<file path="src/rtl/audio_ram_arbiter.sv">
// rtl/audio_ram_arbiter.sv - sample RAM port arbiter between SD loader writes and playback reads
module audio_ram_arbiter #(
  parameter int ADDR_W       = 25,
  parameter int DATA_W       = 16,
  parameter int MAX_WR_BURST = 8,
  parameter int RD_TIMEOUT   = 1024
) (
  input  logic              clk50,
  input  logic              reset,
  input  logic              init_done,
  input  logic              wr_req,
  input  logic [ADDR_W-1:0] wr_addr,
  input  logic [DATA_W-1:0] wr_data,
  output logic              wr_ack,
  input  logic              rd_req,
  input  logic [ADDR_W-1:0] rd_addr,
  output logic              rd_ack,
  output logic [DATA_W-1:0] rd_data,
  output logic              rd_valid,
  output logic              rd_timeout,
  output logic              mem_req,
  output logic              mem_we,
  output logic [ADDR_W-1:0] mem_addr,
  output logic [DATA_W-1:0] mem_wdata,
  input  logic              mem_op_begun,
  input  logic [DATA_W-1:0] mem_rdata,
  input  logic              mem_rvalid
);

  localparam int STREAK_W = $clog2(MAX_WR_BURST + 1);
  localparam int TMO_W    = $clog2(RD_TIMEOUT + 1);

  typedef enum logic [1:0] {IDLE, WR_ISSUE, RD_ISSUE, RD_WAIT} state_t;

  state_t              state;
  logic [STREAK_W-1:0] wr_streak;
  logic [TMO_W-1:0]    rd_timer;
  logic                rd_eligible;
  logic                grant_rd;
  logic                grant_wr;
  logic                streak_full;

  // Reads are only eligible once the loader has finished initialising the RAM.
  assign rd_eligible = rd_req & init_done;
  assign streak_full = (wr_streak >= STREAK_W'(MAX_WR_BURST));
  // A pending read wins once the write burst budget is used up, so playback never starves.
  assign grant_rd    = rd_eligible & (~wr_req | streak_full);
  assign grant_wr    = wr_req & ~grant_rd;

  // Acks track the controller's acceptance in the same cycle it happens.
  assign wr_ack = (state == WR_ISSUE) & mem_op_begun;
  assign rd_ack = (state == RD_ISSUE) & mem_op_begun;

  // Arbitration FSM; every mem_* command output and read result is registered here.
  always_ff @(posedge clk50) begin
    if (reset) begin
      state      <= IDLE;
      wr_streak  <= '0;
      rd_timer   <= '0;
      rd_data    <= '0;
      rd_valid   <= 1'b0;
      rd_timeout <= 1'b0;
      mem_req    <= 1'b0;
      mem_we     <= 1'b0;
      mem_addr   <= '0;
      mem_wdata  <= '0;
    end else begin
      rd_valid <= 1'b0;
      case (state)
        IDLE: begin
          // The streak only means something while a read is actually waiting.
          if (!rd_eligible) wr_streak <= '0;
          if (grant_rd) begin
            mem_addr  <= rd_addr;
            mem_we    <= 1'b0;
            mem_req   <= 1'b1;
            wr_streak <= '0;
            state     <= RD_ISSUE;
          end else if (grant_wr) begin
            mem_addr  <= wr_addr;
            mem_wdata <= wr_data;
            mem_we    <= 1'b1;
            mem_req   <= 1'b1;
            if (rd_eligible && !streak_full) wr_streak <= wr_streak + 1'b1;
            state     <= WR_ISSUE;
          end
        end
        WR_ISSUE: begin
          if (mem_op_begun) begin
            mem_req <= 1'b0;
            mem_we  <= 1'b0;
            state   <= IDLE;
          end
        end
        RD_ISSUE: begin
          if (mem_op_begun) begin
            mem_req  <= 1'b0;
            rd_timer <= '0;
            state    <= RD_WAIT;
          end
        end
        RD_WAIT: begin
          if (mem_rvalid) begin
            rd_data  <= mem_rdata;
            rd_valid <= 1'b1;
            state    <= IDLE;
          end else if (rd_timer == TMO_W'(RD_TIMEOUT - 1)) begin
            // Give the fetcher silence rather than stale data, and remember it happened.
            rd_data    <= '0;
            rd_valid   <= 1'b1;
            rd_timeout <= 1'b1;
            state      <= IDLE;
          end else begin
            rd_timer <= rd_timer + 1'b1;
          end
        end
        default: state <= IDLE;
      endcase
    end
  end

endmodule

</file>
<file path="config.mk">
export PLATFORM = asap7
export DESIGN_NAME = audio_ram_arbiter
export DESIGN_NICKNAME = d
export VERILOG_FILES = /design/src/rtl/audio_ram_arbiter.sv
export SDC_FILE = /design/constraint.sdc
export NUM_CORES = 1
export LEC_CHECK = 0
export ABC_AREA = 1
export ABC_CLOCK_PERIOD_IN_PS = 410
export BUFFER_PORTS_ARGS = -buffer_cell BUFx2_ASAP7_75t_R
export CORE_UTILIZATION = 35
export CORNER = TC
export CTS_BUF_LIST = BUFx2_ASAP7_75t_R
export CTS_CLUSTER_SIZE = 20
export DETAILED_ROUTE_END_ITERATION = 10
export HOLD_SLACK_MARGIN = 10.0
export SETUP_SLACK_MARGIN = 40.0
export SYNTH_ARGS = -nofsm -noshare
export SYNTH_HDL_FRONTEND = slang
export SYNTH_SLANG_ARGS = --single-unit
</file>
<file path="constraint.sdc">
# times in ps, capacitances in fF
create_clock -name clk50 -period 410 [get_ports clk50]
set_input_delay 123 -clock clk50 [delete_from_list [all_inputs] [get_ports clk50]]
set_output_delay 123 -clock clk50 [all_outputs]
set_load 3 [all_outputs]
</file>
==> results of run 1 <==
-- registers in the layout, summed over array words and instances (netlist names) --
name	cells
wr_streak	4
mem_req	1
rd_timer	11
mem_we	1
mem_wdata	16
rd_timeout	1
mem_addr	25
state	2
rd_valid	1
rd_data	16
-- synthesized netlist by cell type --
library cell	number	area, um^2
AND2x2	8	0.700
AND3x1	49	4.29
AND4x1	1	0.102
AO21x1	30	2.62
AOI211x1	1	0.175
AOI21x1	36	4.20
BUFx12f	1	0.262
BUFx2	23	1.68
BUFx3	4	0.350
BUFx4	1	0.102
BUFx5	1	0.117
BUFx6f	2	0.292
DFFHQNx1	78	22.7
INVx1	83	3.63
INVx2	3	0.175
INVx3	1	0.0729
NAND2x1	28	2.45
NAND2x2	1	0.146
NAND3x1	3	0.481
NOR2x1	31	2.71
NOR2x2	4	0.583
NOR3x1	2	0.321
OA21x2	76	7.76
OAI21x1	22	2.57
OR3x1	2	0.175
OR4x1	1	0.102
XNOR2x2	1	0.160
XOR2x2	2	0.321
-- worst max-delay path by stage --
stage	startpoint	endpoint	slack [ps]
floorplan	wr_req	mem_wdata[6]$_SDFFE_PP0P_	93
global placement	mem_rvalid	rd_timer[4]$_SDFFE_PP0P_	80
detailed placement	mem_rvalid	rd_timer[2]$_SDFFE_PP0P_	76
CTS	state[0]$_SDFFE_PP0P_	wr_ack	43
global route	state[0]$_SDFFE_PP0P_	rd_ack	46
finish	state[0]$_SDFFE_PP0P_	rd_ack	60
-- cells by family (layout without fill, tap and decap cells) --
logic type                Yosys count  count (layout)  share of synthesized area, %
DFF                                78              78                          38.4
xor gates and xnor gates            3               3                         0.812
AOI/OAI and AO/OA                 165             165                          29.2
buffers and inverters             119             267                          11.3
and+or+nand+nor                   130             130                          20.3
-- through the flow --
step                power (mW)  std cells  util (%)  setup slack [ps]  cell area (um^2)
finish                   0.534        737      44.2              59.6              72.7
global route             0.554        737      44.2              46.4              72.7
CTS                      0.537        735      44.1              42.6              72.5
detailed placement       0.430        718      43.3              75.7              71.2
global placement         0.429        718      43.3              79.5              71.2
floorplan                0.389        495         -              92.7              59.3
-- layer usage --
| metal | wire [um] | vias up | share of wire [%] | global-route usage [%] |
|---|---|---|---|---|
| M2 | 530 | 2265 | 41 | 16.1 |
| M5 | 94 | 0 | 7.2 | 4.14 |
| M3 | 572 | 241 | 44 | 13.2 |
| M7 | 0 | - | 0 | 0 |
| M1 | - | 1881 | - | - |
| M6 | 0 | 0 | 0 | 0 |
| M4 | 107 | 94 | 8.2 | 2.30 |
-- layout by cell type (no fill, tap or decap), types with 3 or more instances in the layout --
cell type and count:
DFFHQNx1 77, NOR2x1 31, BUFx3 11, INVx1 82
AO21x1 30, OA21x2 76, NOR2x2 4, AOI21x1 36
NAND3x1 3, AND3x1 49, BUFx2 161, NAND2x1 28
INVx2 6, OAI21x1 22, AND2x2 8
-- what timing repair did --
item / 4_1_cts / 5_1_grt
hold buffers: 0 / 0
gates resized for setup: 0 / 1
setup buffers: 1 / 2
hold endpoints to repair: 0 / 0
setup endpoints to repair: 1 / 1
-- area by class of cell --
type / instances / area (um^2) / area share (%)
clock inverters: 6 / 0.467 / 0.642
clock buffers: 10 / 0.729 / 1.00
repair buffers: 164 / 12.3 / 16.9
inverters: 87 / 3.89 / 5.35
flip-flops and latches: 78 / 22.8 / 31.3
multi-input cells: 298 / 29.9 / 41.1
well taps: 94 / 2.74 / 3.77
-- power by group --
group / switching, mW / leakage, nW / internal (mW)
clock network: 0.0826 / 1.19 / 0.0306
logic: 0.0859 / 45.7 / 0.0720
registers: 0.00907 / 17.5 / 0.254
==> impl_metrics.tcl, run 1 <==
set metrics [dict create \
    post_drt_wl_per_cell_um 1.77 \
    grt_pass1_wl_um 2110 \
    fin_nets 727 \
    dieArea_um2 225 \
    worstSetupPathDepth 3 \
    grt_pass1_vias 4500 \
    syn-cell-area_um2 59.3 \
    worstHoldStart "mem_wdata[15]$_SDFFE_PP0P_" \
    r2r_slack_ps 96 \
    arrival_ps 227 \
    timing_hold_violations_final 0 \
    synthCells 495 \
    grt_start_max_net_pins 33 \
    worst_path_largest_cell_delay_ps 71 \
    overflow 0 \
    synth_warnings 1 \
    skew_ps 7.37 \
    critPathTopFamily "flip-flops" \
    drt_pass1_iterations 2 \
    num_vias 4481 \
    endpoint_kind "output pin" \
    start_kind "flip-flop" \
    dp_hpwl_um 1010 \
    min_period_over_period_pct 85.5 \
    fp.coreArea_um2 164 \
    die_w_um 15.0 \
    cap_violations 0 \
    ios 152 \
    postSynthNetCount 584 \
    num_rows 47 \
    rsz0062_at_grt "false" \
    leakage_nw 64.3 \
    fmax_ghz 2.85 \
    ys_types 28 \
    power_density_nw_per_um2 7340 \
    cts.sinks 78 \
    antennaDiodeCount 0 \
    synth-seq-cells 78 \
    tns_ps 0 \
    hold_ws_ps 50.9 \
    drive_gt1_share_pct 43.2 \
    critical_path_class "reg2out" \
    cts_htree_levels 3 \
    first_iter_violations 131 \
    cts_buffers 9 \
    path_clk_slew_ps 40 \
    placement.io_buffers 151 \
    gp_congestion 0.552 \
    r2r-end "rd_data[5]$_SDFFE_PP0P_" \
    syn-mean-instance-area_um2 0.120 \
    drc 0 \
    finalWirelength_um 1300 \
    tightest_slew_ps 118 \
    path_max_fanout 4 \
    ir_drop_mv 1.80 \
    fillCellCount 899 \
    cts_root_buf "BUFx2" \
    die-height_um 15.0 \
    vias_per_cell 6.08 \
    path_cells "BUFx3, AND3x1, BUFx2" \
    setup_viol 0 \
    grt_use_total_pct 7.22 \
    rr_worst_depth 6 \
    status "complete, no violations" \
    cp_slowest_cell "DFFHQNx2" \
    hold_class "reg2reg" \
    drv_slew 0 \
    cts_tree "built" \
    timing.rr.start "state[0]$_SDFFE_PP0P_" \
    hold-path-cell-count 1 \
    hold_end "mem_wdata[15]$_SDFFE_PP0P_" \
    fin_crit_ps 350 \
    ant_nets 0 \
    clk_latency_ps 68 \
    syn2layout_area_growth_pct 22.7 \
    max-slew-margin-rel_pct 63.0 \
    path_buf_inv 2 \
    clk_path_buf_depth 2 \
    cp_data_required_time_ps 287 \
    synth-seq-area-share_pct 38.4 \
    start_util_pct 36.0 \
]
Note: power is estimated with default switching activity, not from simulation.
==> run 2: changes to the inputs <==
--- a/config.mk
+++ b/config.mk
@@ -5,7 +5,7 @@
 export SDC_FILE = /design/constraint.sdc
 export NUM_CORES = 1
 export LEC_CHECK = 0
-export ABC_AREA = 1
+export ABC_AREA = 0
 export ABC_CLOCK_PERIOD_IN_PS = 410
 export BUFFER_PORTS_ARGS = -buffer_cell BUFx2_ASAP7_75t_R
 export CORE_UTILIZATION = 35
==> impl_metrics.tcl, run 2 <==
set metrics [dict create \
    status "complete, no violations" \
    tns_ps 0 \
    worst_path_largest_cell_delay_ps 36 \
    postSynthNetCount 524 \
    skew_ps 6.28 \
    largest_reg_flops 25 \
    synth_fa_ha_area_share_pct 0 \
    drc 0 \
    die-height_um 14.4 \
    first_iter_violations 182 \
    hold_class "reg2reg" \
    setup_viol 0 \
    max-slew-margin-rel_pct 65.4 \
    dieArea_um2 208 \
    final_cell_mix "BUFx2 (160), INVx1 (78), DFFHQNx1 (77), OA211x2 (49), NAND2x1 (47)" \
    rsz0062_at_grt "false" \
    finalWirelength_um 1280 \
    reg.largest.list "mem_addr (25), mem_wdata (16), rd_data (16)" \
    internal_power_mw 0.332 \
    fmax_ghz 2.76 \
    seqPwrFrac_pct 52.1 \
    syn-cell-area_um2 54.0 \
    fp.coreArea_um2 150 \
    grt_pass1_vias 4302 \
    syn-mean-instance-area_um2 0.124 \
    start_util_pct 35.9 \
    gr-usage-m3_pct 12.5 \
    clk_path_buf_depth 2 \
    num_rows 45 \
    p_clk_share_pct 23.8 \
    synth-seq-area-share_pct 42.1 \
    drt_pass1_iterations 4 \
    p_comb_share_pct 24.0 \
    clk_latency_ps 68 \
    wl_m3_um 520 \
    drv_slew 0 \
    ir_drop_mv 1.75 \
    postSynth.asyncResetShare_pct 0 \
    power_density_nw_per_um2 7180 \
    p_switching_mw 0.156 \
    final_common_cell "BUFx2" \
    placement.io_buffers 151 \
    fin_nets 670 \
    cts_tree "built" \
    synth-simple-area-share_pct 19.6 \
    cts.sinks 78 \
    seqCellArea_um2 22.8 \
    m2_length_um 521 \
    switching_share_pct 32.0 \
    multi_input_area_um2 25.3 \
    synth_top_cell_by_area "DFFHQNx1" \
    path_buf_inv 4 \
    grt_use_m4_pct 3.39 \
    fin_crit_ps 363 \
    overflow 0 \
    grt_use_total_pct 7.49 \
    synthXorXnorAreaFrac_pct 0 \
    use_m2_pct 17.3 \
    path_clk_slew_ps 40 \
    fillCellCount 822 \
    dp_hpwl_um 936 \
    wl_m4_um 149 \
    synth_common_cells "DFFHQNx1 (78), INVx1 (78), OA211x2 (49)" \
    path_max_fanout 6 \
    critPathTopFamily "buffers and inverters" \
    ant_nets 0 \
    synth_comb_area_leader "compound AO/OA/AOI/OAI gates" \
    busiest_layer "M2" \
    die_w_um 14.4 \
    synth_compound_area_share_pct 27.3 \
    syn2layout_area_growth_pct 25.8 \
    synthTopCellsByArea "DFFHQNx1 (42%), OA211x2 (11%), NAND2x1 (7.6%)" \
    ios 152 \
    endpoint_kind "output pin" \
    synthCells 435 \
    gp_congestion 0.565 \
    grt_start_max_net_pins 53 \
    synth_top_area_share_pct 42.1 \
    cp_slowest_cell "OR3x1" \
    arrival_ps 240 \
    top_register "mem_addr" \
    leakage_nw 58.3 \
    drive_gt1_share_pct 44.0 \
    antennaDiodeCount 0 \
    synth-seq-cells 78 \
    critical_path_class "in2out" \
    ctsHoldBuffers 0 \
    cts_root_buf "BUFx2" \
    start_kind "input pin" \
    final_util_pct 45.2 \
    cts_htree_levels 3 \
    cp_data_required_time_ps 287 \
    cap_violations 0 \
    synth_flop_cell "DFFHQNx1" \
    cts_buffers 9 \
    num_vias 4496 \
    post_drt_wl_per_cell_um 1.89 \
    ys_types 30 \
    timing_hold_violations_final 0 \
    synth_warnings 1 \
    vias_per_cell 6.65 \
    path_cells "BUFx2, INVx1, OR3x1, INVx1, BUFx2" \
    grt_pass1_wl_um 2030 \
    tightest_slew_ps 111 \
    min_period_over_period_pct 88.5 \
]
[run 2: cell count changes after synthesis, moves of 10 or more]
cell	previous run	this run
AND3x1	49	31
AO32x1	0	16
AOI21x1	36	5
NAND2x1	28	47
NOR2x1	31	6
OA211x2	0	49
OA21x2	76	10
OAI21x1	22	3
OR3x1	2	12
[run 2: cell type report]
class	instances	area share [%]
clock buffer	9	0.966
clock inverter	7	0.880
inverter	78	5.02
multi-input combinational	246	37.3
sequential	78	33.5
tap	90	3.86
timing repair buffer	168	18.5
[run 2: worst paths after layout]
kind                                 start                  endpoint  slack (ps)  cells past startpoint
setup reg to reg  rd_timer[0]$_SDFFE_PP0P_  rd_data[11]$_SDFFE_PP0P_          62                      4
hold / removal         mem_we$_SDFFE_PP0P_       mem_we$_SDFFE_PP0P_          64                      2
setup / recovery              mem_op_begun                    rd_ack          47                      5
hold reg to reg        mem_we$_SDFFE_PP0P_       mem_we$_SDFFE_PP0P_          64                      2
[run 2: tightest hold or removal path, delay by kind of cell, from the launching register on]
family / cells / cell delay, ps
AND/OR/NAND/NOR: 1 / 19
flip-flops: 1 / 57
AO/OA/AOI/OAI: 1 / 9
[run 2: power groups by stage]
stage	clock network, mW	logic, mW	registers (mW)
finish	0.116	0.117	0.254
global route	0.127	0.124	0.256
CTS	0.120	0.117	0.255
detailed placement	0	0.117	0.265
global placement	0	0.116	0.265
floorplan	0	0.0803	0.264
[run 2: cells by family after synthesis]
logic type             Yosys count
buffers and inverters          111
AND/OR/NAND/NOR                117
flip-flops                      78
AO/OA/AOI/OAI                  129
[run 2: per-layer routing]
| metal | share of wire [%] | vias to the layer above |
|---|---|---|
| M1 | - | 1781 |
| M2 | 41 | 2313 |
| M3 | 41 | 317 |
| M4 | 12 | 85 |
| M5 | 6.7 | 0 |
| M6 | 0 | 0 |
| M7 | 0 | - |
[run 2: what timing repair did]
item | in CTS | in global routing
gates resized for setup | 0 | 1
setup endpoints to repair | 0 | 1
setup buffers | 0 | 3
[run 2: stage by stage]
stage	setup slack [ps]	power [mW]	cell area [um^2]	hold WS, ps	instances
2_1_floorplan	70.8	0.344	54.0	63.5	435
3_3_place_gp	50.1	0.381	66.4	65.6	657
3_5_place_dp	47.7	0.382	66.4	65.8	657
4_1_cts	40.7	0.492	67.7	63.2	673
5_1_grt	39.4	0.506	67.9	58.2	676
6_report	47.2	0.488	67.9	64.4	676
==> run 3: changes to the inputs <==
--- a/config.mk
+++ b/config.mk
@@ -8,12 +8,13 @@
 export ABC_AREA = 0
 export ABC_CLOCK_PERIOD_IN_PS = 410
 export BUFFER_PORTS_ARGS = -buffer_cell BUFx2_ASAP7_75t_R
-export CORE_UTILIZATION = 35
+export CORE_UTILIZATION = 56
 export CORNER = TC
 export CTS_BUF_LIST = BUFx2_ASAP7_75t_R
 export CTS_CLUSTER_SIZE = 20
 export DETAILED_ROUTE_END_ITERATION = 10
 export HOLD_SLACK_MARGIN = 10.0
+export PLACE_DENSITY = 0.88
 export SETUP_SLACK_MARGIN = 40.0
 export SYNTH_ARGS = -nofsm -noshare
 export SYNTH_HDL_FRONTEND = slang
==> impl_metrics.tcl, run 3 (same netlist as run 2, synthesis figures left out) <==
set metrics [dict create \
    finalWirelength_um 1220 \
    cts_buffers 9 \
    path_max_fanout 6 \
    fin_crit_ps 365 \
    setup.worst_path.end "rd_ack" \
    arrival_ps 242 \
    dp_hpwl_um 905 \
    start_util_pct 56.8 \
    timing_hold_violations_final 0 \
    rr_worst_depth 4 \
    placement.io_buffers 151 \
    cp_data_required_time_ps 287 \
    ctsHoldBuffers 0 \
    final_util_pct 70.2 \
    final_common_cell "BUFx2" \
    power_density_nw_per_um2 7110 \
    drv_slew 0 \
    drt_pass1_iterations 4 \
    drive_gt1_share_pct 43.4 \
    path_clk_slew_ps 37 \
    rsz0062_at_grt "false" \
    overflow 0 \
    largest_reg_flops 25 \
    leakage_nw 57.2 \
    setup_viol 0 \
    cts_tree "built" \
    worstSetupStartpoint "mem_op_begun" \
    clk_latency_ps 66 \
    min_period_over_period_pct 89.1 \
    tightest_slew_ps 109 \
    gp_congestion 0.546 \
    timing.rr.start "rd_timer[0]$_SDFFE_PP0P_" \
    grt_start_max_net_pins 44 \
    vias_per_cell 6.78 \
    grt_pass1_wl_um 1920 \
    die-height_um 11.8 \
    drc 0 \
    endpoint_kind "output pin" \
    r2r-end "rd_data[9]$_SDFFE_PP0P_" \
    start_kind "input pin" \
    top_register "mem_addr" \
    cts.sinks 78 \
    max-slew-margin-rel_pct 65.9 \
    num_vias 4411 \
    r2r_slack_ps 64 \
    cts_htree_levels 3 \
    antennaDiodeCount 0 \
    die_w_um 11.8 \
    status "complete, no violations" \
    ios 152 \
    cap_violations 0 \
    clk_path_buf_depth 2 \
    final_cell_mix "BUFx2 (160), INVx1 (78), DFFHQNx1 (78), OA211x2 (49), NAND2x1 (47)" \
    skew_ps 7.35 \
    tns_ps 0 \
    fillCellCount 517 \
    post_drt_wl_per_cell_um 1.88 \
    num_rows 36 \
    fp.coreArea_um2 95.0 \
    first_iter_violations 145 \
    grt_pass1_vias 4205 \
    reg.largest.list "mem_addr (25), mem_wdata (16), rd_data (16)" \
    cts_root_buf "BUFx2" \
    ant_nets 0 \
    syn2layout_area_growth_pct 23.6 \
    dieArea_um2 140 \
    hold_class "reg2reg" \
    total_power_mw 0.475 \
    critical_path_class "in2out" \
    fmax_ghz 2.74 \
    fin_nets 664 \
    ir_drop_mv 2.68 \
    grt_use_total_pct 10.6 \
]
==> run 3: per-stage QoR <==
stage               hold WS (ps)  setup WS, ps  instance area (um^2)  instances
floorplan                   63.5          70.8                  54.0        435
global placement            66.0          33.8                  65.6        635
detailed placement          65.7          31.9                  65.6        635
CTS                         65.1          47.1                  66.7        651
global route                64.0          40.8                  66.7        651
finish                      65.2          44.5                  66.7        651
==> run 3: worst max-delay path, cell delays in order <==
cell and delay [ps]:
BUFx2 21, INVx1 18, OR3x2 41, INVx1 14, BUFx2 25
==> run 3: cell type report <==
class / instances / area, um^2 / area share [%]
clock buffers: 9 / 0.656 / 0.983
clock inverters: 6 / 0.379 / 0.568
inverters: 78 / 3.41 / 5.11
multi-input cells: 246 / 25.4 / 38.0
flip-flops and latches: 78 / 22.7 / 34.1
well taps: 72 / 2.10 / 3.15
repair buffers: 162 / 12.1 / 18.1
==> run 3: where the power goes <==
group / switching, mW / internal [mW]
logic: 0.0600 / 0.0565
registers: 0.0102 / 0.244
clock network: 0.0769 / 0.0264
==> run 3: repair_timing <==
item,CTS,global route
endpoints found under the setup margin,1,0
gates resized for setup,1,0
setup buffers,1,0
==> run 3: how the worst min path moves through the flow <==
stage	from	cells past startpoint	slack (ps)	endpoint
6_report	mem_we$_SDFFE_PP0P_	2	65	mem_we$_SDFFE_PP0P_
5_1_grt	mem_rdata[2]	2	64	rd_data[2]$_SDFFE_PP0P_
4_1_cts	mem_we$_SDFFE_PP0P_	2	65	mem_we$_SDFFE_PP0P_
3_5_place_dp	mem_we$_SDFFE_PP0P_	2	66	mem_we$_SDFFE_PP0P_
3_3_place_gp	mem_we$_SDFFE_PP0P_	2	66	mem_we$_SDFFE_PP0P_
2_1_floorplan	mem_we$_SDFFE_PP0P_	2	64	mem_we$_SDFFE_PP0P_
==> run 3: layer usage <==
layer	vias to the layer above	global-route usage (%)	part of all wire [%]	wire length, um
M1	1768	-	-	-
M2	2217	23.3	35	429
M3	340	19.5	43	531
M4	86	4.86	14	166
M5	0	4.82	7.6	93
M6	0	0	0	0
M7	-	0	0	0
